Note: the PDK is modified. The flow below ran on IHP SG13G2 with a modified .lib file, in which the cells' delays, pin capacitances and power were randomly rescaled. The results are therefore not those of the original IHP SG13G2. The other PDK files (.lef, .gds, wire RC) are unchanged.

[src/rtl/ex_commit_wb_pkg.sv]
// rtl/ex_commit_wb_pkg.sv - shared types and constants for the commit/writeback stage
package raisin64_commit_pkg;

    localparam logic [5:0] REG_ZERO = 6'd0;

    typedef struct packed {
        logic [63:0] out;
        logic [63:0] out2;
        logic [5:0]  rd_rn;
        logic [5:0]  rd2_rn;
    } commit_entry_t;

    typedef enum logic {
        PH_RD,
        PH_RD2
    } drain_phase_t;

endpackage

[src/rtl/ex_commit_wb_if.sv]
// rtl/ex_commit_wb_if.sv - execute-result and register-file write port bundle
interface ex_commit_wb_if;

    logic        in_valid;
    logic [63:0] in_out;
    logic [63:0] in_out2;
    logic [5:0]  in_rd_rn;
    logic [5:0]  in_rd2_rn;
    logic        stall;
    logic        rf_we;
    logic [5:0]  rf_wa;
    logic [63:0] rf_wd;
    logic        rf_ready;
    logic        retire;

    modport master (
        output in_valid, in_out, in_out2, in_rd_rn, in_rd2_rn, rf_ready,
        input  stall, rf_we, rf_wa, rf_wd, retire
    );

    modport slave (
        input  in_valid, in_out, in_out2, in_rd_rn, in_rd2_rn, rf_ready,
        output stall, rf_we, rf_wa, rf_wd, retire
    );

endinterface

[src/rtl/ex_commit_wb_fifo.sv]
// rtl/ex_commit_wb_fifo.sv - result FIFO; only pointers and count are reset
module commit_fifo
    import raisin64_commit_pkg::*;
#(
    parameter int DEPTH = 4,
    localparam int AW   = $clog2(DEPTH)
) (
    input  logic          clk,
    input  logic          rst,
    input  logic          push,
    input  commit_entry_t push_data,
    input  logic          pop,
    output commit_entry_t head,
    output logic [AW:0]   count
);

    commit_entry_t     mem [DEPTH];
    logic [AW-1:0]     wr_ptr;
    logic [AW-1:0]     rd_ptr;

    always_ff @(posedge clk) begin
        if (push) begin
            mem[wr_ptr] <= push_data;
        end
    end

    always_ff @(posedge clk or posedge rst) begin
        if (rst) begin
            wr_ptr <= '0;
            rd_ptr <= '0;
            count  <= '0;
        end else begin
            if (push) begin
                wr_ptr <= wr_ptr + AW'(1);
            end
            if (pop) begin
                rd_ptr <= rd_ptr + AW'(1);
            end
            case ({push, pop})
                2'b10:   count <= count + (AW+1)'(1);
                2'b01:   count <= count - (AW+1)'(1);
                default: count <= count;
            endcase
        end
    end

    assign head = mem[rd_ptr];

`ifndef SYNTHESIS
    always_ff @(posedge clk) begin
        if (!rst && push && count == (AW+1)'(DEPTH)) begin
            $error("commit_fifo: push while full, FIFO state undefined");
        end
    end
`endif

endmodule

[src/rtl/ex_commit_wb.sv]
// rtl/ex_commit_wb.sv - buffers execute results and drains them onto one register-file write port
module ex_commit_wb
    import raisin64_commit_pkg::*;
#(
    parameter int DEPTH = 4
) (
    input  logic           clk,
    input  logic           rst,
    ex_commit_wb_if.slave  bus
);

    localparam int AW = $clog2(DEPTH);

    commit_entry_t push_data;
    commit_entry_t head;
    logic [AW:0]   count;
    logic          pop;
    drain_phase_t  phase_q;
    drain_phase_t  phase_d;
    drain_phase_t  phase_eff;
    logic          we;
    logic [5:0]    wa;
    logic [63:0]   wd;
    logic          retire;

    assign push_data = '{out:    bus.in_out,
                         out2:   bus.in_out2,
                         rd_rn:  bus.in_rd_rn,
                         rd2_rn: bus.in_rd2_rn};

    commit_fifo #(.DEPTH(DEPTH)) u_fifo (
        .clk       (clk),
        .rst       (rst),
        .push      (bus.in_valid),
        .push_data (push_data),
        .pop       (pop),
        .head      (head),
        .count     (count)
    );

    // One slot stays free for the result the execute stage already has in flight.
    assign bus.stall = (count >= (AW+1)'(DEPTH - 1));

    always_ff @(posedge clk or posedge rst) begin
        if (rst) begin
            phase_q <= PH_RD;
        end else begin
            phase_q <= phase_d;
        end
    end

    always_comb begin
        pop       = 1'b0;
        retire    = 1'b0;
        we        = 1'b0;
        wa        = REG_ZERO;
        wd        = '0;
        phase_d   = phase_q;
        phase_eff = phase_q;
        if (count != '0) begin
            // An entry with no primary destination skips straight to its secondary write.
            if (phase_q == PH_RD && head.rd_rn == REG_ZERO && head.rd2_rn != REG_ZERO) begin
                phase_eff = PH_RD2;
            end
            case (phase_eff)
                PH_RD: begin
                    if (head.rd_rn != REG_ZERO) begin
                        we = 1'b1;
                        wa = head.rd_rn;
                        wd = head.out;
                        if (bus.rf_ready) begin
                            if (head.rd2_rn != REG_ZERO) begin
                                phase_d = PH_RD2;
                            end else begin
                                pop    = 1'b1;
                                retire = 1'b1;
                            end
                        end
                    end else begin
                        pop    = 1'b1;
                        retire = 1'b1;
                    end
                end
                PH_RD2: begin
                    we = 1'b1;
                    wa = head.rd2_rn;
                    wd = head.out2;
                    if (bus.rf_ready) begin
                        pop     = 1'b1;
                        retire  = 1'b1;
                        phase_d = PH_RD;
                    end else begin
                        phase_d = PH_RD2;
                    end
                end
                default: phase_d = PH_RD;
            endcase
        end else begin
            phase_d = PH_RD;
        end
    end

    assign bus.rf_we  = we;
    assign bus.rf_wa  = wa;
    assign bus.rf_wd  = wd;
    assign bus.retire = retire;

endmodule

[src/flat_wrapper.sv]
// flat-port wrapper written by rule: the top's interface ports become plain ports
module ex_commit_wb_flat import raisin64_commit_pkg::*;
#(
    parameter int DEPTH = 4
)
  (clk, rst, bus_in_valid, bus_in_out, bus_in_out2, bus_in_rd_rn, bus_in_rd2_rn, bus_rf_ready, bus_stall, bus_rf_we, bus_rf_wa, bus_rf_wd, bus_retire);
  ex_commit_wb_if bus_i ();
  input  logic clk;
  input  logic rst;
  input wire logic [$bits(bus_i.in_valid)-1:0] bus_in_valid;
  input wire logic [$bits(bus_i.in_out)-1:0] bus_in_out;
  input wire logic [$bits(bus_i.in_out2)-1:0] bus_in_out2;
  input wire logic [$bits(bus_i.in_rd_rn)-1:0] bus_in_rd_rn;
  input wire logic [$bits(bus_i.in_rd2_rn)-1:0] bus_in_rd2_rn;
  input wire logic [$bits(bus_i.rf_ready)-1:0] bus_rf_ready;
  output wire logic [$bits(bus_i.stall)-1:0] bus_stall;
  output wire logic [$bits(bus_i.rf_we)-1:0] bus_rf_we;
  output wire logic [$bits(bus_i.rf_wa)-1:0] bus_rf_wa;
  output wire logic [$bits(bus_i.rf_wd)-1:0] bus_rf_wd;
  output wire logic [$bits(bus_i.retire)-1:0] bus_retire;
  assign bus_i.in_valid = bus_in_valid;
  assign bus_i.in_out = bus_in_out;
  assign bus_i.in_out2 = bus_in_out2;
  assign bus_i.in_rd_rn = bus_in_rd_rn;
  assign bus_i.in_rd2_rn = bus_in_rd2_rn;
  assign bus_i.rf_ready = bus_rf_ready;
  assign bus_stall = bus_i.stall;
  assign bus_rf_we = bus_i.rf_we;
  assign bus_rf_wa = bus_i.rf_wa;
  assign bus_rf_wd = bus_i.rf_wd;
  assign bus_retire = bus_i.retire;
  ex_commit_wb #(.DEPTH(DEPTH)) u_core (.clk(clk), .rst(rst), .bus(bus_i));
endmodule
[config.mk]
export PLATFORM = ihp-sg13g2
export DESIGN_NAME = ex_commit_wb_flat
export DESIGN_NICKNAME = d
export VERILOG_FILES = /design/src/rtl/ex_commit_wb_pkg.sv /design/src/rtl/ex_commit_wb_if.sv /design/src/rtl/ex_commit_wb_fifo.sv /design/src/rtl/ex_commit_wb.sv /design/src/flat_wrapper.sv
export SDC_FILE = /design/constraint.sdc
export NUM_CORES = 1
export LEC_CHECK = 0
export BUFFER_PORTS_ARGS = -buffer_cell sg13g2_buf_2
export CAP_MARGIN = 20
export CELL_PAD_IN_SITES_DETAIL_PLACEMENT = 0
export CELL_PAD_IN_SITES_GLOBAL_PLACEMENT = 1
export CORE_MARGIN = 25
export CORE_UTILIZATION = 30
export DETAILED_ROUTE_END_ITERATION = 8
export LIB_FILES = /design/modified/sg13g2_stdcell_typ_1p20V_25C.lib
export PLACE_DENSITY_LB_ADDON = 0.1
export SETUP_SLACK_MARGIN = 0.05
export SLEW_MARGIN = 30
export SYNTH_ARGS = -nofsm -noshare
export SYNTH_HDL_FRONTEND = slang
export SYNTH_SLANG_ARGS = --single-unit
[constraint.sdc]
create_clock -name clk -period 1.7 [get_ports clk]
set_clock_uncertainty 0.2 [all_clocks]
set_input_delay 0.085 -clock clk [delete_from_list [all_inputs] [get_ports clk]]
set_output_delay 0.085 -clock clk [all_outputs]
set_load 0.03 [all_outputs]
[ihp-sg13g2_excerpts/config.mk]
# From ihp-sg13g2/config.mk (excerpt)
# The design's config.mk overrides what is set with ?=.
export DONT_USE_CELLS += \
sg13g2_lgcp_1 \
sg13g2_sighold \
sg13g2_slgcp_1 \
sg13g2_dfrbp_2
export IO_PLACER_V ?= Metal2
export IO_PLACER_H ?= Metal3
export MIN_ROUTING_LAYER    ?= Metal2
export MAX_ROUTING_LAYER    ?= Metal5
[ihp-sg13g2_excerpts/tech.lef]
# From ihp-sg13g2/lef/sg13g2_tech.lef (excerpt)
LAYER Metal1
  TYPE ROUTING ;
  DIRECTION HORIZONTAL ;
  PITCH 0.42 ;
  WIDTH 0.16 ;
END Metal1
LAYER Metal2
  TYPE ROUTING ;
  DIRECTION VERTICAL ;
  PITCH 0.48 ;
  WIDTH 0.20 ;
END Metal2
LAYER Metal3
  TYPE ROUTING ;
  DIRECTION HORIZONTAL ;
  PITCH 0.42 ;
  WIDTH 0.20 ;
END Metal3
LAYER Metal4
  TYPE ROUTING ;
  DIRECTION VERTICAL ;
  PITCH 0.48 ;
  WIDTH 0.20 ;
END Metal4
LAYER Metal5
  TYPE ROUTING ;
  DIRECTION HORIZONTAL ;
  PITCH 0.42 ;
  WIDTH 0.20 ;
END Metal5
# From ihp-sg13g2/lef/sg13g2_stdcell.lef (excerpt)
SITE CoreSite
  CLASS CORE ;
  SIZE 0.48 BY 3.78 ;
END CoreSite
[ihp-sg13g2_excerpts/setRC.tcl]
# From ihp-sg13g2/setRC.tcl (excerpt)
# Resistance in kohm and capacitance in pF, per um of wire. Final timing uses extracted values instead.
set_layer_rc -layer Metal2 -resistance 2.53519E-03 -capacitance 1.69121E-04
set_layer_rc -layer Metal3 -resistance 1.54329E-03 -capacitance 1.82832E-04
set_layer_rc -layer Metal4 -resistance 6.31424E-04 -capacitance 1.66454E-04
set_layer_rc -layer Metal5 -resistance 6.84051E-04 -capacitance 8.57431E-05
set_wire_rc -signal -resistance 2.07259E-03 -capacitance 1.73072E-04
set_wire_rc -clock -resistance 2.48603E-03 -capacitance 1.44812E-04
[ihp-sg13g2_excerpts/modified/cells.lib]
/* modified .lib (not the original values) */
/* An excerpt, not the whole library; the values are the modified ones that the flow read. It holds,
   for a selection of cell families, the type with the most instances after synthesis of run 1. Some
   cells of the worst setup path after synthesis of run 1 are included. Delay tables are given for
   some arcs of that path, cut to the rows and columns near its slews and loads. Where several
   tables fit an arc's edges, the slowest sets its delay; tables that set no delay on this path are
   left out. The other tables are samples, cut to their first index points. Everything else is left
   out. */
/* /design/modified/sg13g2_stdcell_typ_1p20V_25C.lib (modified) */
library (sg13g2_stdcell_typ_1p20V_25C) {
  delay_model : table_lookup;
  capacitive_load_unit (1,pf);
  leakage_power_unit : "1pW";
  time_unit : "1ns";
  voltage_unit : "1V";
  nom_voltage : 1.2;
  power_lut_template (POWER_7x7ds1) {
    variable_1 : input_transition_time;
    variable_2 : total_output_net_capacitance;
  }
  lu_table_template (TIMING_DELAY_7x7ds1) {
    variable_1 : input_net_transition;
    variable_2 : total_output_net_capacitance;
  }
  power_lut_template (passive_POWER_7x1ds1) {
    variable_1 : input_transition_time;
  }
  cell (sg13g2_a21o_1) {
    area : 12.7008;
    pin (X) {
      direction : "output";
      function : "((A1*A2)+B1)";
      timing () {
        related_pin : "A1";
        timing_sense : positive_unate;
        timing_type : combinational;
        when : "!B1";
        cell_fall (TIMING_DELAY_7x7ds1) {
          index_1 ("0.0186, 0.0966, 0.174");
          index_2 ("0.001, 0.0234, 0.039");
          values ( \
            "0.0837485, 0.14166, 0.174155", \
            "0.110942, 0.169469, 0.202125", \
            "0.129223, 0.189354, 0.222257" \
          );
        }
      }
    }
    pin (A1) {
      direction : "input";
      capacitance : 0.00279911;
    }
    pin (A2) {
      direction : "input";
      capacitance : 0.00289156;
    }
    pin (B1) {
      direction : "input";
      capacitance : 0.00271058;
    }
  }
  cell (sg13g2_a22oi_1) {
    area : 10.8486;
    cell_leakage_power : 129.144;
    pin (Y) {
      direction : "output";
      function : "!((A1*A2)+(B1*B2))";
    }
    pin (A1) {
      direction : "input";
      capacitance : 0.00319672;
    }
    pin (A2) {
      direction : "input";
      capacitance : 0.00318856;
    }
    pin (B1) {
      direction : "input";
      capacitance : 0.00312901;
    }
    pin (B2) {
      direction : "input";
      capacitance : 0.00310585;
    }
  }
  cell (sg13g2_and2_1) {
    area : 9.072;
    cell_leakage_power : 133.482;
    pin (X) {
      direction : "output";
      function : "(A*B)";
      timing () {
        related_pin : "A";
        timing_sense : positive_unate;
        timing_type : combinational;
        cell_rise (TIMING_DELAY_7x7ds1) {
          index_1 ("0.0186, 0.0966");
          index_2 ("0.001, 0.0234");
          values ( \
            "0.0583418, 0.118872", \
            "0.0866687, 0.148056" \
          );
        }
      }
    }
    pin (A) {
      direction : "input";
      capacitance : 0.00188149;
    }
    pin (B) {
      direction : "input";
      capacitance : 0.00187673;
    }
  }
  cell (sg13g2_buf_1) {
    area : 7.2576;
    cell_leakage_power : 169.888;
    pin (X) {
      direction : "output";
      function : "A";
      internal_power () {
        related_pin : "A";
        rise_power (POWER_7x7ds1) {
          index_1 ("0.0186, 0.0966, 0.174");
          index_2 ("0.001, 0.0234, 0.039");
          values ( \
            "0.00388581, 0.00416461, 0.00415745", \
            "0.00370127, 0.00392979, 0.00398202", \
            "0.00372711, 0.00389475, 0.00390061" \
          );
        }
      }
    }
    pin (A) {
      direction : "input";
      capacitance : 0.00196915;
    }
  }
  cell (sg13g2_buf_16) {
    area : 45.36;
    pin (X) {
      direction : "output";
      function : "A";
      timing () {
        related_pin : "A";
        timing_sense : positive_unate;
        timing_type : combinational;
        cell_rise (TIMING_DELAY_7x7ds1) {
          index_1 ("0.0186, 0.0966");
          index_2 ("0.001, 0.3744, 0.624");
          values ( \
            "0.031343, 0.0727675, 0.0974417", \
            "0.0524216, 0.0945146, 0.119137" \
          );
        }
      }
    }
    pin (A) {
      direction : "input";
      capacitance : 0.0148334;
    }
  }
  cell (sg13g2_dfrbpq_1) {
    area : 48.9888;
    cell_leakage_power : 464.57;
    pin (Q) {
      direction : "output";
      function : "IQ";
      timing () {
        related_pin : "CLK";
        timing_sense : non_unate;
        timing_type : rising_edge;
        cell_rise (TIMING_DELAY_7x7ds1) {
          index_1 ("0.0186, 0.0966");
          index_2 ("0.001, 0.0234");
          values ( \
            "0.103166, 0.146227", \
            "0.127963, 0.171403" \
          );
        }
      }
    }
    pin (CLK) {
      direction : "input";
      capacitance : 0.00254811;
      internal_power () {
        rise_power (passive_POWER_7x1ds1) {
          index_1 ("0.0186, 0.0966, 0.174");
          values ( \
            "0.00773276, 0.00746235, 0.00748083" \
          );
        }
      }
    }
    pin (D) {
      direction : "input";
      capacitance : 0.00130605;
    }
    pin (RESET_B) {
      direction : "input";
      capacitance : 0.00467973;
    }
    ff (IQ,IQN) {
      clear : "RESET_B'";
      clocked_on : "CLK";
      next_state : "D";
    }
  }
  cell (sg13g2_inv_1) {
    area : 5.4432;
    cell_leakage_power : 93.8748;
    pin (Y) {
      direction : "output";
      function : "!(A)";
      timing () {
        related_pin : "A";
        timing_sense : negative_unate;
        timing_type : combinational;
        cell_rise (TIMING_DELAY_7x7ds1) {
          index_1 ("0.0186, 0.0966");
          index_2 ("0.001, 0.0234");
          values ( \
            "0.0185082, 0.0764072", \
            "0.0358501, 0.114641" \
          );
        }
      }
    }
    pin (A) {
      direction : "input";
      capacitance : 0.00249468;
    }
  }
  cell (sg13g2_mux2_1) {
    area : 18.144;
    cell_leakage_power : 256.193;
    pin (X) {
      direction : "output";
      function : "(!S*A0)+(S*A1)";
      internal_power () {
        related_pin : "S";
        rise_power (POWER_7x7ds1) {
          index_1 ("0.0186, 0.0966");
          index_2 ("0.001, 0.0234, 0.039");
          values ( \
            "0.00553683, 0.005769, 0.00578577", \
            "0.00548111, 0.00570151, 0.00573713" \
          );
        }
      }
    }
    pin (A0) {
      direction : "input";
      capacitance : 0.00230786;
    }
    pin (A1) {
      direction : "input";
      capacitance : 0.00239423;
    }
    pin (S) {
      direction : "input";
      capacitance : 0.00419176;
    }
  }
  cell (sg13g2_mux4_1) {
    area : 38.1024;
    pin (X) {
      direction : "output";
      function : "(A0*(!S0*!S1))+(A1*(S0*!S1))+(A2*(!S0*S1))+(A3*(S0*S1))";
      timing () {
        related_pin : "S0";
        timing_sense : negative_unate;
        timing_type : combinational;
        when : "(A2 * !A3 * S1)";
        cell_fall (TIMING_DELAY_7x7ds1) {
          index_1 ("0.0186, 0.0966, 0.174");
          index_2 ("0.001, 0.0234");
          values ( \
            "0.109108, 0.154436", \
            "0.13128, 0.176529", \
            "0.145424, 0.190624" \
          );
        }
      }
    }
    pin (A0) {
      direction : "input";
      capacitance : 0.00230939;
    }
    pin (A1) {
      direction : "input";
      capacitance : 0.00229058;
    }
    pin (A2) {
      direction : "input";
      capacitance : 0.00230827;
    }
    pin (A3) {
      direction : "input";
      capacitance : 0.00235953;
    }
    pin (S0) {
      direction : "input";
      capacitance : 0.00684649;
    }
    pin (S1) {
      direction : "input";
      capacitance : 0.00416498;
    }
  }
  cell (sg13g2_nand2_1) {
    area : 7.2576;
    cell_leakage_power : 99.9321;
    pin (Y) {
      direction : "output";
      function : "!(A*B)";
      timing () {
        related_pin : "B";
        timing_sense : negative_unate;
        timing_type : combinational;
        cell_fall (TIMING_DELAY_7x7ds1) {
          index_1 ("0.0966, 0.174");
          index_2 ("0.001, 0.0234");
          values ( \
            "0.0471586, 0.130397", \
            "0.0584372, 0.155124" \
          );
        }
      }
    }
    pin (A) {
      direction : "input";
      capacitance : 0.00216445;
    }
    pin (B) {
      direction : "input";
      capacitance : 0.00223359;
    }
  }
  cell (sg13g2_nor2_1) {
    area : 7.2576;
    cell_leakage_power : 148.433;
    pin (Y) {
      direction : "output";
      function : "!(A+B)";
    }
    pin (A) {
      direction : "input";
      capacitance : 0.00325353;
    }
    pin (B) {
      direction : "input";
      capacitance : 0.00312339;
    }
  }
  cell (sg13g2_nor2b_1) {
    area : 9.072;
    pin (Y) {
      direction : "output";
      function : "!(A+!B_N)";
      timing () {
        related_pin : "B_N";
        timing_sense : positive_unate;
        timing_type : combinational;
        cell_rise (TIMING_DELAY_7x7ds1) {
          index_1 ("0.0186, 0.0966");
          index_2 ("0.001, 0.0234, 0.039");
          values ( \
            "0.069015, 0.195071, 0.281274", \
            "0.101212, 0.227506, 0.313974" \
          );
        }
      }
    }
    pin (A) {
      direction : "input";
      capacitance : 0.00312812;
    }
    pin (B_N) {
      direction : "input";
      capacitance : 0.00242455;
    }
  }
  cell (sg13g2_o21ai_1) {
    area : 9.072;
    cell_leakage_power : 120.308;
    pin (Y) {
      direction : "output";
      function : "!((A1+A2)*B1)";
      timing () {
        related_pin : "A1";
        timing_sense : negative_unate;
        timing_type : combinational;
        cell_rise (TIMING_DELAY_7x7ds1) {
          index_1 ("0.0186, 0.0966, 0.174");
          index_2 ("0.001, 0.0234");
          values ( \
            "0.0641678, 0.214682", \
            "0.0915344, 0.245791", \
            "0.109329, 0.272414" \
          );
        }
      }
    }
    pin (A1) {
      direction : "input";
      capacitance : 0.0030344;
    }
    pin (A2) {
      direction : "input";
      capacitance : 0.00300654;
    }
    pin (B1) {
      direction : "input";
      capacitance : 0.00288867;
    }
  }
  cell (sg13g2_tiehi) {
    area : 7.2576;
    cell_leakage_power : 105.68;
    pin (L_HI) {
      direction : "output";
      function : "1";
    }
  }
  cell (sg13g2_xnor2_1) {
    area : 14.5152;
    cell_leakage_power : 216.191;
    pin (Y) {
      direction : "output";
      function : "!(A^B)";
      timing () {
        related_pin : "A";
        timing_sense : non_unate;
        timing_type : combinational;
        cell_rise (TIMING_DELAY_7x7ds1) {
          index_1 ("0.0186, 0.0966, 0.174");
          index_2 ("0.001, 0.0234, 0.039");
          values ( \
            "0.0342695, 0.117441, 0.174099", \
            "0.0516208, 0.137707, 0.194594", \
            "0.0623997, 0.155211, 0.212589" \
          );
        }
      }
    }
    pin (A) {
      direction : "input";
      capacitance : 0.0047223;
    }
    pin (B) {
      direction : "input";
      capacitance : 0.00427418;
    }
  }
}
(results with the modified .lib)
Yosys cells after proc, flatten, opt, wreduce, memory -nomap -nowiden
Memory sizes are Yosys's and may differ from the RTL's.
Cells that the tools add are included.

storage, ports and cells
  bits in registers = 8
  memory bits (writable) = 560
  bits of input ports = 144
  output and inout port bits = 73
  memories = 1
  word-level logic and storage cells = 51

memory list
  name               depth  width  read ports  clocked after Yosys merged registers in  wr ports  RTL line                 RTL
  u_core.u_fifo.mem  4      140    1           0                                        1         ex_commit_wb_fifo.sv:17  commit_entry_t mem [DEPTH];

operators by class
  bitwise logic cells = 2
  reductions and logical operators = 8
  magnitude comparators = 1
  equal/unequal tests = 5
  add/subtract/negate cells = 4
  muxes and demuxes = 26

operator list
  kind                                                  number
  two-way mux 64 bit                                    2
  case mux 64 bit (2 select lines)                      1
  two-way mux 1 bit                                     16
  two-way mux 6 bit                                     2
  case mux 6 bit (2 select lines)                       1
  nonzero test 6 bit                                    2
  != test 3 bit (second input constant)                 3
  logical NOT 6 bit                                     1
  case mux 1 bit (2 select lines)                       3
  case mux 3 bit (2 select lines)                       1
  adder 2 x 1 -> 2 bit (second input constant)          2
  adder 3 x 1 -> 3 bit (second input constant)          1
  >= comparator 3 x 2 -> 1 bit (second input constant)  1
  AND reduction 3 bit                                   1
  nonzero test 3 bit                                    1
  subtractor 3 x 1 -> 3 bit (second input constant)     1
  == test 2 x 1 -> 1 bit (second input constant)        1
  == test 2 bit (second input constant)                 1
  logical AND 1 bit                                     2
  NOT 1 bit                                             2
  nonzero test 2 bit                                    1

Depth between registers and ports, before layout
Gate-level depths: netlist of run 1.
An unclocked memory read counts as a cell.

  depth in word-level cells = 11
  depth in mapped cells = 10

By module
A second synthesis of run 1 with hierarchy kept.

second synthesis, totals
  cells, all modules = 1,658
  area, all modules = 47,963.6 um^2

modules (own cells, without submodules)
  module        seq. area each (um^2)  area an instance (um^2)  cells each  instances
  commit_fifo   27,776.6               45,554.1                 1,394       1
  ex_commit_wb  49.0                   2,409.5                  264         1

Worst setup path after synthesis of run 1
No wires, ideal clock.

  path kind = flip-flop to output port
  from = register u_core.u_fifo.rd_ptr[0]
  to = output port bus_rf_wa[1]
  required time = 1.415 ns
  path slack = 0.372 ns
  arrival = 1.043 ns
  stages on the path, launching flop included = 11
  path through = dfrbpq_1 -> buf_16 -> buf_16 -> mux4_1 -> nor4_2 -> nand2_1 -> a21o_1 -> buf_2 -> buf_8 -> mux2_1 -> nor2b_1

on the way
  longest elaborated chain between the ends = 9
  elaborated cells between the ends (all ways) = 12
  those cells by class = mux: 5; bitwise: 1; reduce/logical: 5; memory: 1

RTL lines
  what                                 RTL line                 RTL
  start: declaration                   ex_commit_wb_fifo.sv:19  logic [AW-1:0] rd_ptr;
  start signal: assignment             ex_commit_wb_fifo.sv:37  rd_ptr <= rd_ptr + AW'(1);
  memory read (4 x 140 bit) (*)        -
  logical NOT 6 bit                    ex_commit_wb.sv:62       if (phase_q == PH_RD && head.rd_rn == REG_ZERO && head.rd2_rn != REG_ZERO) begin
  logical AND 1 bit (2 in a row)       ex_commit_wb.sv:62
  two-way mux 1 bit                    ex_commit_wb.sv:62
  two-way mux 1 bit                    ex_commit_wb.sv:60       if (count != '0) begin
  NOT 1 bit                            ex_commit_wb.sv:65       case (phase_eff)
  case mux 6 bit (2 select lines) (*)  ex_commit_wb.sv:65
  two-way mux 6 bit (*)                ex_commit_wb.sv:60
  end: declaration                     flat_wrapper.sv:18       output wire logic [$bits(bus_i.rf_wa)-1:0] bus_rf_wa;

Mark *: on every way between the ends. The rest lies on a longest branch, timed or not. The select of a mux whose other input is x is not followed.

Final worst setup path of run 1
  from = register u_core.u_fifo.rd_ptr[0]
  to = output port bus_rf_wd[0]

on the way
  longest elaborated chain between the ends = 9
  elaborated cells between the ends (all ways) = 12
  those cells by class = mux: 5; bitwise: 1; reduce/logical: 5; memory: 1

RTL lines
  what                                  RTL line            RTL
  memory read (4 x 140 bit) (*)         -
  logical NOT 6 bit                     ex_commit_wb.sv:62
  logical AND 1 bit (2 in a row)        ex_commit_wb.sv:62
  two-way mux 1 bit                     ex_commit_wb.sv:62
  two-way mux 1 bit                     ex_commit_wb.sv:60
  NOT 1 bit                             ex_commit_wb.sv:65
  case mux 64 bit (2 select lines) (*)  ex_commit_wb.sv:65
  two-way mux 64 bit (*)                ex_commit_wb.sv:60
  end: declaration                      flat_wrapper.sv:19  output wire logic [$bits(bus_i.rf_wd)-1:0] bus_rf_wd;

Marked as above.

Use of the excerpt's cells after synthesis of run 1
instances and area
  library cell      number  area of all instances (um^2)
  dfrbpq_1          568     27,825.6
  mux2_1            567     10,287.6
  mux4_1            140     5,334.3
  buf_1             113     820.1
  nor2_1            75      544.3
  a22oi_1           65      705.2
  nor2b_1           7       63.5
  xnor2_1           4       58.1
  nand2_1           4       29.0
  a21o_1            3       38.1
  inv_1             3       16.3
  buf_16            2       90.7
  and2_1            2       18.1
  o21ai_1           1       9.1
  tiehi             1       7.3
  other types (14)  36      475.4
  total             1,591   46,322.8

Worst setup path after synthesis of run 1, arc by arc
No wires, ideal clock.

start of the path
  path kind = flip-flop to output port
  launch clock arrival = 0.0000 ns

arcs
  library cell  pins      transitions   input slew (ns)  fanout  load (pF)  cell delay (ns)
  dfrbpq_1      CLK -> Q  rise -> rise  0.0000           1       0.0151     0.1243
  buf_16        A -> X    rise -> rise  0.0470           4       0.0396     0.0433
  buf_16        A -> X    rise -> rise  0.0140           10      0.0754     0.0384
  mux4_1        S0 -> X   rise -> fall  0.0181           2       0.0086     0.1243
  nor4_2        A -> Y    fall -> rise  0.0311           2       0.0056     0.1370
  nand2_1       B -> Y    rise -> fall  0.1055           3       0.0082     0.0758
  a21o_1        A1 -> X   fall -> fall  0.0526           1       0.0022     0.0988
  buf_2         A -> X    fall -> fall  0.0231           8       0.0300     0.0572
  buf_8         A -> X    fall -> fall  0.0323           10      0.0361     0.0459
  mux2_1        S -> X    fall -> rise  0.0165           1       0.0025     0.0667
  nor2b_1       B_N -> Y  rise -> rise  0.0170           1       0.0300     0.2309

at the end point
  arrival = 1.0426 ns
  required time = 1.4150 ns
  path slack = 0.3724 ns

(results with the modified .lib)
==> summary.txt, run 1 <==
PLACED DESIGN
---------------------------------------------------------------------------------
Placement Setup Slack                                                 -0.03662 ns
Final HPWL from detailed placement                                       72.42 mm
Number of port buffers                                                        216
Routability congestion estimate                                            0.5013
Inst Count DP                                                                2433

GLOBAL ROUTE
---------------------------------------------------------------------------------
Antenna violations before repair                                                1
Leftover overflow at the end of global routing                                  0
Global router's overall resource usage                                     6.774%
Wire length of the first global-routing pass                             152.9 mm
Number of global-route vias before repair                                   19440
Pin count of the biggest net entering global routing                           17

SYNTH
---------------------------------------------------------------------------------
Mean instance size in the synthesized netlist                         29.12 sq um
Post-synth cell types                                                          29
Mapped cell area                                                      46330 sq um
Cells taking the most area after synthesis                           dfrbpq_1 (60%), mux2_1 (22%), mux4_1 (12%), buf_1 (1.8%), a22oi_1 (1.5%)
Count of mapped cells out of synthesis                                       1591
Share of the synthesized area in the top cell type                         60.07%
Largest area contributor in the synthesized netlist                      dfrbpq_1
Warnings from Yosys                                                             1
Total of flip-flops plus latches after synthesis                              568
Sequential cell area fraction in the yosys report                          60.07%

CTS
---------------------------------------------------------------------------------
Clock slew seen by the registers of the worst setup and hold paths        0.01 ns
Max Root-Sink Buffers                                                           3
Clock net sink count                                                          568
Number of CTS-inserted buffers                                                 88
H-tree depth                                                                    4
Clock tree from TritonCTS                                                   built
Root Buffer Master                                                         buf_16
Worst skew pair latency                                                   0.17 ns

WORST SETUP PATH
---------------------------------------------------------------------------------
Highest fanout seen on the critical path                                        7
Worst setup SP type                                                     flip-flop
Classification of the worst setup path                               flip-flop to primary output
Worst endpoint data arrival time                                          1.30 ns
Kind of end point of the critical path                               primary output
Required time at the worst-slack endpoint                                 1.41 ns

CELLS AND AREA
---------------------------------------------------------------------------------
Final standard cell utilization of the core                                45.08%
Highest-count cells in the layout ignoring fill and taps             dlygate4sd3_1 (671), mux2_1 (567), dfrbpq_1 (566), tiehi (560), buf_2 (264)
Layout-stage area growth over the synthesis result                         48.57%
Fin cells                                                                    3234
Number of nets at the end of the flow                                        3371
Fillers                                                                      8672
Layout cell share with drive strength beyond 1                             12.86%
Antenna fix cells                                                               0
Commonest non-fill, non-tap cell in the layout                       dlygate4sd3_1

TIMING
---------------------------------------------------------------------------------
Fraction of the cycle the final worst path needs                           93.49%
Final worst hold slack                                                -0.01122 ns
Number of max-slew violations in the final report                               0
Slew at the pin with the worst max-slew slack                           0.3467 ns
Unrepaired setup endpoints after global routing                              true
Setup violation total in the final timing report                                0
Max-fanout violation count                                                      1
Final-report hold violation count                                             138
Final period demand of the worst path                                    1.589 ns
Maximum frequency from static timing analysis                           629.2 MHz
Max_slew headroom                                                          86.17%
Minimum setup slack in the final design                                 0.1107 ns

POWER AND IR DROP
---------------------------------------------------------------------------------
Power density normalized to cell area                                751.7 nW/um^2
Worst-case vdd ir drop                                                   6.915 mV
Total power                                                              51740 uW
Pleak                                                                    10.07 uW

FLOORPLANNING
---------------------------------------------------------------------------------
Standard-cell row count                                                       103
Tapcells inserted                                                               0
Die outline width                                                    443.0 microns
Die area                                                             196200 sq um
Die outline height                                                   443.0 microns
Std-Cell Core Area                                                   152700 sq um
IO Count                                                                      217
Initial core utilization                                                   30.34%

WORST HOLD PATH
---------------------------------------------------------------------------------
Hold Crit Class                                                      flip-flop to flip-flop

ROUTE
---------------------------------------------------------------------------------
Final Routed Wirelength                                                  104.4 mm
Vias                                                                        17330
Wire length on Metal4                                                 178 microns
Detail-routed via count per cell                                            5.358
DRC marker count from the first detailed-route iteration                      535
Antenna-violating nets left                                                     0
Routed wirelength normalized by instance count                       32.30 microns
Number of remaining DRC errors                                                  0
Amount of wire on Metal3 after detailed routing                          46.66 mm
TritonRoute pass-1 iters                                                        4
DRT Metal2 WL                                                            57.59 mm

OUTCOME
---------------------------------------------------------------------------------
Violations in the final reports                                      negative hold slack, max-fanout violations
Run status                                                           complete, but fails checks

RUN
---------------------------------------------------------------------------------
Max-capacitance violation count                                                 0

power by group:
| group | internal, uW | total, uW | switching [uW] |
|---|---|---|---|
| Clock | 5650 | 9590 | 3920 |
| Sequential | 19200 | 21200 | 1930 |
| Combinational | 11300 | 21000 | 9730 |
| Total | 36100 | 51700 | 15600 |
layer usage:
| metal | global-route usage [%] | up-vias | share of wire [%] |
|---|---|---|---|
| Metal3 | 11.22 | 35 | 45 |
| Metal1 | - | 9322 | - |
| Metal2 | 16.34 | 7970 | 55 |
| Metal4 | 0 | 2 | 0.17 |
| Metal5 | 0 | - | 0.013 |
cell type report:
| class | count | area [sq um] | share of cell area (%) |
|---|---|---|---|
| inverters | 3 | 16.33 | 0.02373 |
| clock buffers | 97 | 4400 | 6.393 |
| repair buffers | 1117 | 15080 | 21.91 |
| tie cells | 560 | 4064 | 5.905 |
| multi-input cells | 889 | 17430 | 25.33 |
| flip-flops and latches | 568 | 27830 | 40.44 |
synthesized netlist by cell type, drive strengths merged:
| master | count |
|---|---|
| nand3 | 2 |
| nor4 | 3 |
| o21ai | 1 |
| buf | 130 |
| and4 | 1 |
| nand3b | 3 |
| and2 | 2 |
| nor2 | 75 |
| a21o | 3 |
| mux2 | 567 |
| xor2 | 2 |
| nand4 | 1 |
| nand2 | 4 |
| nor3 | 3 |
| dfrbpq | 568 |
| nor2b | 8 |
| xnor2 | 4 |
| tiehi | 1 |
| a21oi | 4 |
| a22oi | 65 |
| inv | 3 |
| and3 | 1 |
| mux4 | 140 |
state kept, by name, indices dropped and copies added, names as in the netlist:
name,cells
u_core.phase_q,1
u_core.u_fifo.mem,560
u_core.u_fifo.wr_ptr,2
u_core.u_fifo.count,3
u_core.u_fifo.rd_ptr,2
worst max-delay path, stage by stage (launching register included):
cell and delay (ns):
dfrbpq_2 0.15, buf_8 0.05, mux4_1 0.13, nor4_2 0.13, buf_2 0.07, nand2_2 0.05
a21o_2 0.14, buf_2 0.06, buf_4 0.05, a22oi_1 0.18, nor2_1 0.07, buf_2 0.07
timing repair:
item,4_1_cts,5_1_grt
setup buffers,24,9
hold buffers,512,159
setup endpoints to repair,71,69
pin swaps,11,30
gates resized for setup,48,54
hold endpoints to repair,566,193
cells by family (layout without fill, tap and decap cells):
logic type                Yosys count  after routing  share of synthesized area [%]
buffers and inverters             133           1217                          2.440
DFF                               568            568                          60.07
muxes                             707            707                          33.72
and+or+nand+nor                   103            103                          1.861
xor gates and xnor gates            6              6                         0.1880
AOI/OAI and AO/OA                  73             73                          1.702
other                               1            560                        0.01567
worst paths after layout:
check                                               startpoint                                   to  slack [ns]  cells after the start
max                        u_core.u_fifo.rd_ptr[0]$_DFFE_PP0P_                         bus_rf_wd[0]        0.11                     11
min                         u_core.u_fifo.mem[0][21]$_DFFE_PP_   u_core.u_fifo.mem[0][21]$_DFFE_PP_       -0.01                      1
max reg2reg                u_core.u_fifo.rd_ptr[0]$_DFFE_PP0P_   u_core.u_fifo.count[1]$_DFFE_PP0P_        0.27                     12
min reg2reg                 u_core.u_fifo.mem[0][21]$_DFFE_PP_   u_core.u_fifo.mem[0][21]$_DFFE_PP_       -0.01                      1
max in group asynchronous                                  rst   u_core.u_fifo.count[0]$_DFFE_PP0P_        1.21                      2
min in group asynchronous                                  rst  u_core.u_fifo.rd_ptr[1]$_DFFE_PP0P_        0.07                      2
stage by stage:
step | area, sq um | setup TNS, ns
2_1_floorplan | 50380 | 0
3_3_place_gp | 52720 | 0
3_5_place_dp | 52720 | -0.03662
4_1_cts | 65870 | 0
5_1_grt | 68820 | -0.04468
6_report | 68820 | 0
Note: power is estimated with default switching activity, not from simulation.
==> run 2: changes to the inputs <==
PLACE_DENSITY = 0.63   (was not set)
PLACE_DENSITY_LB_ADDON = not set   (was 0.1)
(results with the modified .lib)
==> run 2 against run 1 <==
  * Critical path depth increased by 2
  * Combinational power about the same
  * Maximum frequency increased by 0.11%
  * First-iteration DRC count is 5.0% higher
  * Critical endpoint is now bus_rf_wa[0]
  * Register-to-register slack gained 0.05 ns
  * The flow still finishes with violations (negative hold slack, max-fanout violations)
  * Largest power group unchanged
  * Power down 0.21%
  * Die area did not move
==> summary.txt, run 2 (synthesis gave the netlist of run 1 again) <==
ROUTE
---------------------------------------------------------------------------------
Routed wirelength normalized by instance count                       31.92 microns   -1.2%
TritonRoute pass-1 iters                                                        4   unchanged
Detail-routed via count per cell                                            5.448   +1.7%
DRC marker count from the first detailed-route iteration                      562   +5.0%
Vias                                                                        17500   +0.99%
Final Routed Wirelength                                                  102.5 mm   -1.8%
DRT Metal2 WL                                                            57.61 mm   about the same
Antenna-violating nets left                                                     0   unchanged
Wire length on Metal4                                                 685 microns   +280%
Amount of wire on Metal3 after detailed routing                          44.24 mm   -5.2%
Number of remaining DRC errors                                                  0   unchanged

CTS
---------------------------------------------------------------------------------
Number of CTS-inserted buffers                                                 88   unchanged
Clock slew seen by the registers of the worst setup and hold paths        0.01 ns   about the same
Clock net sink count                                                          568   unchanged
Root Buffer Master                                                         buf_16
H-tree depth                                                                    4   unchanged
Max Root-Sink Buffers                                                           3   unchanged
Worst skew pair latency                                                   0.17 ns   about the same
Clock tree from TritonCTS                                                   built

PLACED DESIGN
---------------------------------------------------------------------------------
Number of port buffers                                                        216   unchanged
Routability congestion estimate                                            0.5047   +0.68%
Final HPWL from detailed placement                                       71.84 mm   -0.80%

TIMING
---------------------------------------------------------------------------------
Final-report hold violation count                                             157   +14%
Number of max-slew violations in the final report                               0   unchanged
Setup violation total in the final timing report                                0   unchanged
Unrepaired setup endpoints after global routing                              true
Max_slew headroom                                                          86.04%   -0.13 points
Final worst hold slack                                                -0.01343 ns   -0.002213 ns
Slew at the pin with the worst max-slew slack                           0.3499 ns   +0.003277 ns
Fraction of the cycle the final worst path needs                           93.39%   -0.10 points
Maximum frequency from static timing analysis                           629.9 MHz   +0.11%
Max-fanout violation count                                                      1   unchanged
Final period demand of the worst path                                    1.588 ns   -0.001781 ns

CELLS AND AREA
---------------------------------------------------------------------------------
Layout-stage area growth over the synthesis result                         48.04%
Number of flip-flops in the largest register                                  560   unchanged
Fillers                                                                      8477   -2.2%
Highest-count cells in the layout ignoring fill and taps             dlygate4sd3_1 (658), dfrbpq_1 (567), mux2_1 (565), tiehi (560), buf_2 (262)
Commonest non-fill, non-tap cell in the layout                       dlygate4sd3_1
Number of nets at the end of the flow                                        3349   -0.65%
Layout cell share with drive strength beyond 1                             12.67%   -0.19 points
Antenna fix cells                                                               0   unchanged
Area occupied by registers                                            27830 sq um   about the same
Largest registers                                                    u_core.u_fifo.mem x560, u_core.u_fifo.count x3
Final standard cell utilization of the core                                44.92%   -0.16 points
Most flops, register                                                 u_core.u_fifo.mem
Multi-input combinational cell area                                   17420 sq um   about the same

WORST SETUP PATH
---------------------------------------------------------------------------------
Classification of the worst setup path                               flip-flop to primary output
Required time at the worst-slack endpoint                                 1.41 ns   about the same
CP peak stage delay                                                       0.14 ns   -0.04 ns
Cell mode on critical path                                                  buf_8
Kind of end point of the critical path                               primary output
Crit path from                                                       u_core.u_fifo.rd_ptr[0]$_DFFE_PP0P_
Cell at the slowest stage of the critical path                             mux4_1
Highest fanout seen on the critical path                                        6   -1
Cell breakdown of the critical path                                  buf_8, buf_4, mux4_1, nor4_2, buf_2, nand2_2, a21o_1, buf_8, buf_1, buf_8, mux2_1, nor2b_2, buf_2
Beginning of the worst register-to-register path                     u_core.u_fifo.wr_ptr[1]$_DFFE_PP0P_
Worst endpoint data arrival time                                          1.30 ns   about the same
Worst setup SP type                                                     flip-flop
Minimum setup slack among reg-to-reg paths                                0.32 ns   +0.05 ns

RUN
---------------------------------------------------------------------------------
Max-capacitance violation count                                                 0   unchanged

POWER AND IR DROP
---------------------------------------------------------------------------------
Power density normalized to cell area                                752.9 nW/um^2   +0.15%
Total power                                                              51630 uW   -0.21%
Worst-case vdd ir drop                                                   10.53 mV   +52%
Pleak                                                                    10.18 uW   +1.0%

FLOORPLANNING
---------------------------------------------------------------------------------
Tapcells inserted                                                               0   unchanged
Std-Cell Core Area                                                   152700 sq um   unchanged
Standard-cell row count                                                       103   unchanged
Die outline height                                                   443.0 microns   unchanged
Die outline width                                                    443.0 microns   unchanged
IO Count                                                                      217   unchanged
Die area                                                             196200 sq um   unchanged
Initial core utilization                                                   30.34%   unchanged

GLOBAL ROUTE
---------------------------------------------------------------------------------
Antenna violations before repair                                                0   -1
Pin count of the biggest net entering global routing                           17   unchanged
Leftover overflow at the end of global routing                                  0   unchanged
Wire length of the first global-routing pass                             151.2 mm   -1.1%
Global router's overall resource usage                                     6.628%   -0.15 points
Number of global-route vias before repair                                   19590   +0.77%

WORST HOLD PATH
---------------------------------------------------------------------------------
Hold Crit Class                                                      flip-flop to flip-flop
Beginning of the worst hold path                                     u_core.u_fifo.wr_ptr[0]$_DFFE_PP0P_

OUTCOME
---------------------------------------------------------------------------------
Run status                                                           complete, but fails checks
Violations in the final reports                                      negative hold slack, max-fanout violations

## run 2: area by class of cell
cell class              count  area share, %
clock buffers              97          6.416
flip-flops and latches    568          40.58
repair buffers           1095          21.66
tie cells                 560          5.926
multi-input cells         889          25.40
inverters                   3        0.02381
## run 2: power by group
| part | internal (uW) | total, uW | switching [uW] |
|---|---|---|---|
| registers | 19200 | 21200 | 2000 |
| clock network | 5650 | 9580 | 3920 |
| logic | 11000 | 20800 | 9840 |
| total | 35900 | 51600 | 15800 |
## run 2: repair_timing
action,CTS,global route
resized for setup,55,41
hold endpoints to repair,567,175
endpoints found under the setup margin,71,70
hold buffers,508,150
pin swaps,12,28
setup buffers,10,16
## run 2: metrics by stage
step                        TNS, ns  cell area [sq um]  std cells  setup slack (ns)  hold WS [ns]
after floorplan                   0              50380       2150            0.3723      -0.04014
after global placement            0              52700       2431           0.07179      -0.02423
after detailed placement          0              52700       2431           0.04981      -0.02046
after CTS                         0              65740       3046           0.05027       -0.2251
after global routing      -0.008821              68580       3212         -0.007073    0.00006165
final                             0              68580       3212            0.1124      -0.01343
## run 2: final timing paths
kind / to / cells after the start
setup / recovery: bus_rf_wa[0] / 13
hold / removal: u_core.u_fifo.wr_ptr[0]$_DFFE_PP0P_ / 1
setup reg to reg: u_core.u_fifo.mem[2][21]$_DFFE_PP_ / 6
hold reg to reg: u_core.u_fifo.wr_ptr[0]$_DFFE_PP0P_ / 1
max in group asynchronous: u_core.u_fifo.rd_ptr[1]$_DFFE_PP0P_ / 2
min in group asynchronous: u_core.u_fifo.wr_ptr[0]$_DFFE_PP0P_ / 2
## run 2: worst max-delay path: cells and delay by family (launching register included)
kind                   cells  cell delay (ns)
muxes                      2             0.24
and+or+nand+nor            3             0.27
AOI/OAI and AO/OA          1             0.13
DFF                        1             0.13
buffers and inverters      7             0.36
## run 2: per-layer routing
metal	vias to the layer above	part of all wire, %	track usage [%]
Metal1	9258	-	-
Metal4	2	0.67	0
Metal5	-	0.0020	0
Metal3	94	43	10.69
Metal2	8146	56	16.34
==> run 3: changes to the inputs <==
CORE_ASPECT_RATIO = 0.7   (was not set)
(results with the modified .lib)
==> run 3 against run 2 <==
  * Combinational power up 3%
  * Design area up 0.87%
  * Clock power about the same
  * The flow still finishes with violations (negative hold slack, max-fanout violations)
  * Worst setup slack worse by 0.038 ns
  * Sequential cell count unchanged
  * Power up 1.2%
  * First-iteration DRC count down 12%
  * Count of clock-buffer cells in the layout unchanged
  * Final cell count up 1.1%
  * Wire length up 4.0%
  * Critical path depth up 1
  * Highest routed layer is now Metal4
  * Global-route usage up 0.15 points
  * Largest power group is now combinational logic
==> summary.txt, run 3 (synthesis gave the netlist of run 1 again) <==
FLOORPLANNING
---------------------------------------------------------------------------------
Die outline height                                                   378.8 microns   -14%
Initial core utilization                                                   30.39%   +0.047 points
Die outline width                                                    519.7 microns   +17%
Std-Cell Core Area                                                   152500 sq um   -0.15%
Tapcells inserted                                                               0   unchanged
IO Count                                                                      217   unchanged
Die area                                                             196800 sq um   +0.32%
Standard-cell row count                                                        86   -17%

TIMING
---------------------------------------------------------------------------------
Slew at the pin with the worst max-slew slack                           0.3707 ns   +0.02082 ns
Unrepaired setup endpoints after global routing                              true
Fraction of the cycle the final worst path needs                           95.61%   +2.2 points
Max_slew headroom                                                          85.21%   -0.83 points
Max-fanout violation count                                                      1   unchanged
Final period demand of the worst path                                    1.625 ns   +0.03787 ns
Final sum of negative setup slack                                            0 ns   unchanged
Number of max-slew violations in the final report                               0   unchanged
Minimum setup slack in the final design                                0.07458 ns   -0.03787 ns
Setup violation total in the final timing report                                0   unchanged
Final worst hold slack                                                -0.01172 ns   +0.001710 ns
Final-report hold violation count                                             140   -11%
Maximum frequency from static timing analysis                           615.2 MHz   -2.3%

CELLS AND AREA
---------------------------------------------------------------------------------
Layout cell share with drive strength beyond 1                             12.26%   -0.41 points
Multi-input combinational cell area                                   17420 sq um   about the same
Number of flip-flops in the largest register                                  560   unchanged
Area occupied by registers                                            27830 sq um   about the same
Number of nets at the end of the flow                                        3384   +1.0%
Largest registers                                                    u_core.u_fifo.mem x560, u_core.u_fifo.count x3
Fillers                                                                      8490   +0.15%
Antenna fix cells                                                               0   unchanged
Commonest non-fill, non-tap cell in the layout                       dlygate4sd3_1
Layout-stage area growth over the synthesis result                         49.32%
Most flops, register                                                 u_core.u_fifo.mem
Highest-count cells in the layout ignoring fill and taps             dlygate4sd3_1 (683), mux2_1 (566), dfrbpq_1 (566), tiehi (560), buf_2 (243)

ROUTE
---------------------------------------------------------------------------------
Antenna-violating nets left                                                     0   unchanged
Number of remaining DRC errors                                                  0   unchanged
Final Routed Wirelength                                                  106.6 mm   +4.0%
Vias                                                                        17620   +0.66%
Detail-routed via count per cell                                            5.425   -0.43%
DRC marker count from the first detailed-route iteration                      495   -12%
TritonRoute pass-1 iters                                                        4   unchanged
Routed wirelength normalized by instance count                       32.83 microns   +2.8%

GLOBAL ROUTE
---------------------------------------------------------------------------------
Wire length of the first global-routing pass                             154.4 mm   +2.1%
Number of global-route vias before repair                                   19640   +0.23%
Antenna violations before repair                                                0   unchanged
Leftover overflow at the end of global routing                                  0   unchanged
Global router's overall resource usage                                     6.781%   +0.15 points
Pin count of the biggest net entering global routing                           17   unchanged

CTS
---------------------------------------------------------------------------------
Clock slew seen by the registers of the worst setup and hold paths        0.01 ns   about the same
Clock tree from TritonCTS                                                   built
Clock net sink count                                                          568   unchanged
Max Root-Sink Buffers                                                           3   unchanged
Worst skew pair latency                                                   0.17 ns   about the same
H-tree depth                                                                    4   unchanged
Root Buffer Master                                                         buf_16
Number of CTS-inserted buffers                                                 88   unchanged

WORST SETUP PATH
---------------------------------------------------------------------------------
Worst reg-to-reg path cell count                                               15   +9
Kind of end point of the critical path                               primary output
Cell at the slowest stage of the critical path                             nor4_2
Beginning of the worst register-to-register path                     u_core.u_fifo.rd_ptr[0]$_DFFE_PP0P_
Highest fanout seen on the critical path                                        5   -1
Top delay family on crit path                                        simple AND/OR/NAND/NOR gates
Minimum setup slack among reg-to-reg paths                                0.15 ns   -0.17 ns
Cell mode on critical path                                                  buf_1
Classification of the worst setup path                               flip-flop to primary output
Cell breakdown of the critical path                                  buf_4, mux4_1, nor4_2, buf_1, buf_1, buf_1, buf_1, buf_1, buf_1, buf_2, nand3b_1, a22oi_1, nor2b_2, buf_8
Endpoint of the worst-slack reg-to-reg timing path                   u_core.u_fifo.count[1]$_DFFE_PP0P_
Required time at the worst-slack endpoint                                 1.41 ns   about the same
CP peak stage delay                                                       0.17 ns   +0.03 ns
Worst endpoint data arrival time                                          1.34 ns   +0.04 ns
Worst setup SP type                                                     flip-flop
Worst path bufs/invs                                                            9   +2

OUTCOME
---------------------------------------------------------------------------------
Run status                                                           complete, but fails checks
Violations in the final reports                                      negative hold slack, max-fanout violations

POWER AND IR DROP
---------------------------------------------------------------------------------
Total power                                                              52260 uW   +1.2%
Power density normalized to cell area                                755.5 nW/um^2   +0.36%
Worst-case vdd ir drop                                                   15.10 mV   +43%
Pleak                                                                    10.07 uW   -1.0%

PLACED DESIGN
---------------------------------------------------------------------------------
Number of port buffers                                                        216   unchanged
Routability congestion estimate                                            0.4962   -1.7%
Final HPWL from detailed placement                                       75.18 mm   +4.7%
Placement Setup Slack                                                  0.08802 ns   +0.03822 ns

WORST HOLD PATH
---------------------------------------------------------------------------------
Worst hold stages                                                               1   unchanged
Beginning of the worst hold path                                     u_core.u_fifo.mem[3][46]$_DFFE_PP_
Hold Crit Class                                                      flip-flop to flip-flop
End point of the most critical hold path                             u_core.u_fifo.mem[3][46]$_DFFE_PP_

RUN
---------------------------------------------------------------------------------
Max-capacitance violation count                                                 0   unchanged

[run 3: cell types whose count changed in the layout (fill, tap and decap cells not counted), moves of 4 or more]
cell           delta
buf_2            -19
buf_4             +4
dlygate4sd3_1    +25
buf_1            +19
buf_8             +5
[run 3: through the flow]
step / util (%) / instance area [sq um] / cells
floorplan: - / 50380 / 2150
global placement: 34.61 / 52760 / 2439
detailed placement: 34.61 / 52760 / 2439
CTS: 43.28 / 65980 / 3067
global route: 45.38 / 69170 / 3247
finish: 45.38 / 69170 / 3247
[run 3: cell type report]
class                   instances  area share, %
tie cells                     560          5.875
inverters                       3        0.02361
flip-flops and latches        568          40.23
multi-input cells             889          25.18
repair buffers               1130          22.33
clock buffers                  97          6.361
[run 3: worst max path at each step]
stage	startpoint	endpoint	slack, ns	cells after the start
global placement	u_core.u_fifo.rd_ptr[0]$_DFFE_PP0P_	bus_rf_wd[31]	0.1	11
finish	u_core.u_fifo.rd_ptr[0]$_DFFE_PP0P_	bus_retire	0.07	14
detailed placement	u_core.u_fifo.rd_ptr[0]$_DFFE_PP0P_	bus_rf_wd[35]	0.09	10
global route	u_core.u_fifo.rd_ptr[0]$_DFFE_PP0P_	bus_retire	-0.06	15
floorplan	u_core.u_fifo.rd_ptr[0]$_DFFE_PP0P_	bus_rf_wa[1]	0.37	10
CTS	u_core.u_fifo.rd_ptr[0]$_DFFE_PP0P_	bus_retire	0.03	15
[run 3: worst reg2reg max path, stage by stage, from the launching register on]
cell	delay, ns
dfrbpq_2	0.12
buf_4	0.06
mux4_1	0.15
nor4_2	0.17
buf_1	0.06
buf_1	0.04
buf_1	0.03
buf_1	0.03
buf_1	0.03
buf_1	0.03
buf_2	0.03
nand3b_1	0.10
a22oi_1	0.11
buf_1	0.10
and4_1	0.15
a21o_1	0.06
[run 3: timing repair]
action | CTS | global route
hold buffers | 512 | 171
setup buffers | 19 | 9
gates resized for setup | 61 | 44
endpoints found under the hold margin | 576 | 204
gates cloned | 0 | 0
pin swaps | 15 | 25
setup endpoints to repair | 70 | 72
[run 3: power by group]
part | switching (uW) | total [uW] | internal (uW)
Sequential | 1990 | 21200 | 19200
Clock | 3920 | 9580 | 5650
Combinational | 10200 | 21500 | 11300
Total | 16100 | 52300 | 36200
[run 3: per-layer routing]
metal	wire, microns	vias up	part of all wire [%]	global-route usage [%]
Metal5	0	-	0	0
Metal4	748	0	0.70	0
Metal3	51420	115	48	12.14
Metal2	54420	8159	51	15.25
Metal1	-	9341	-	-
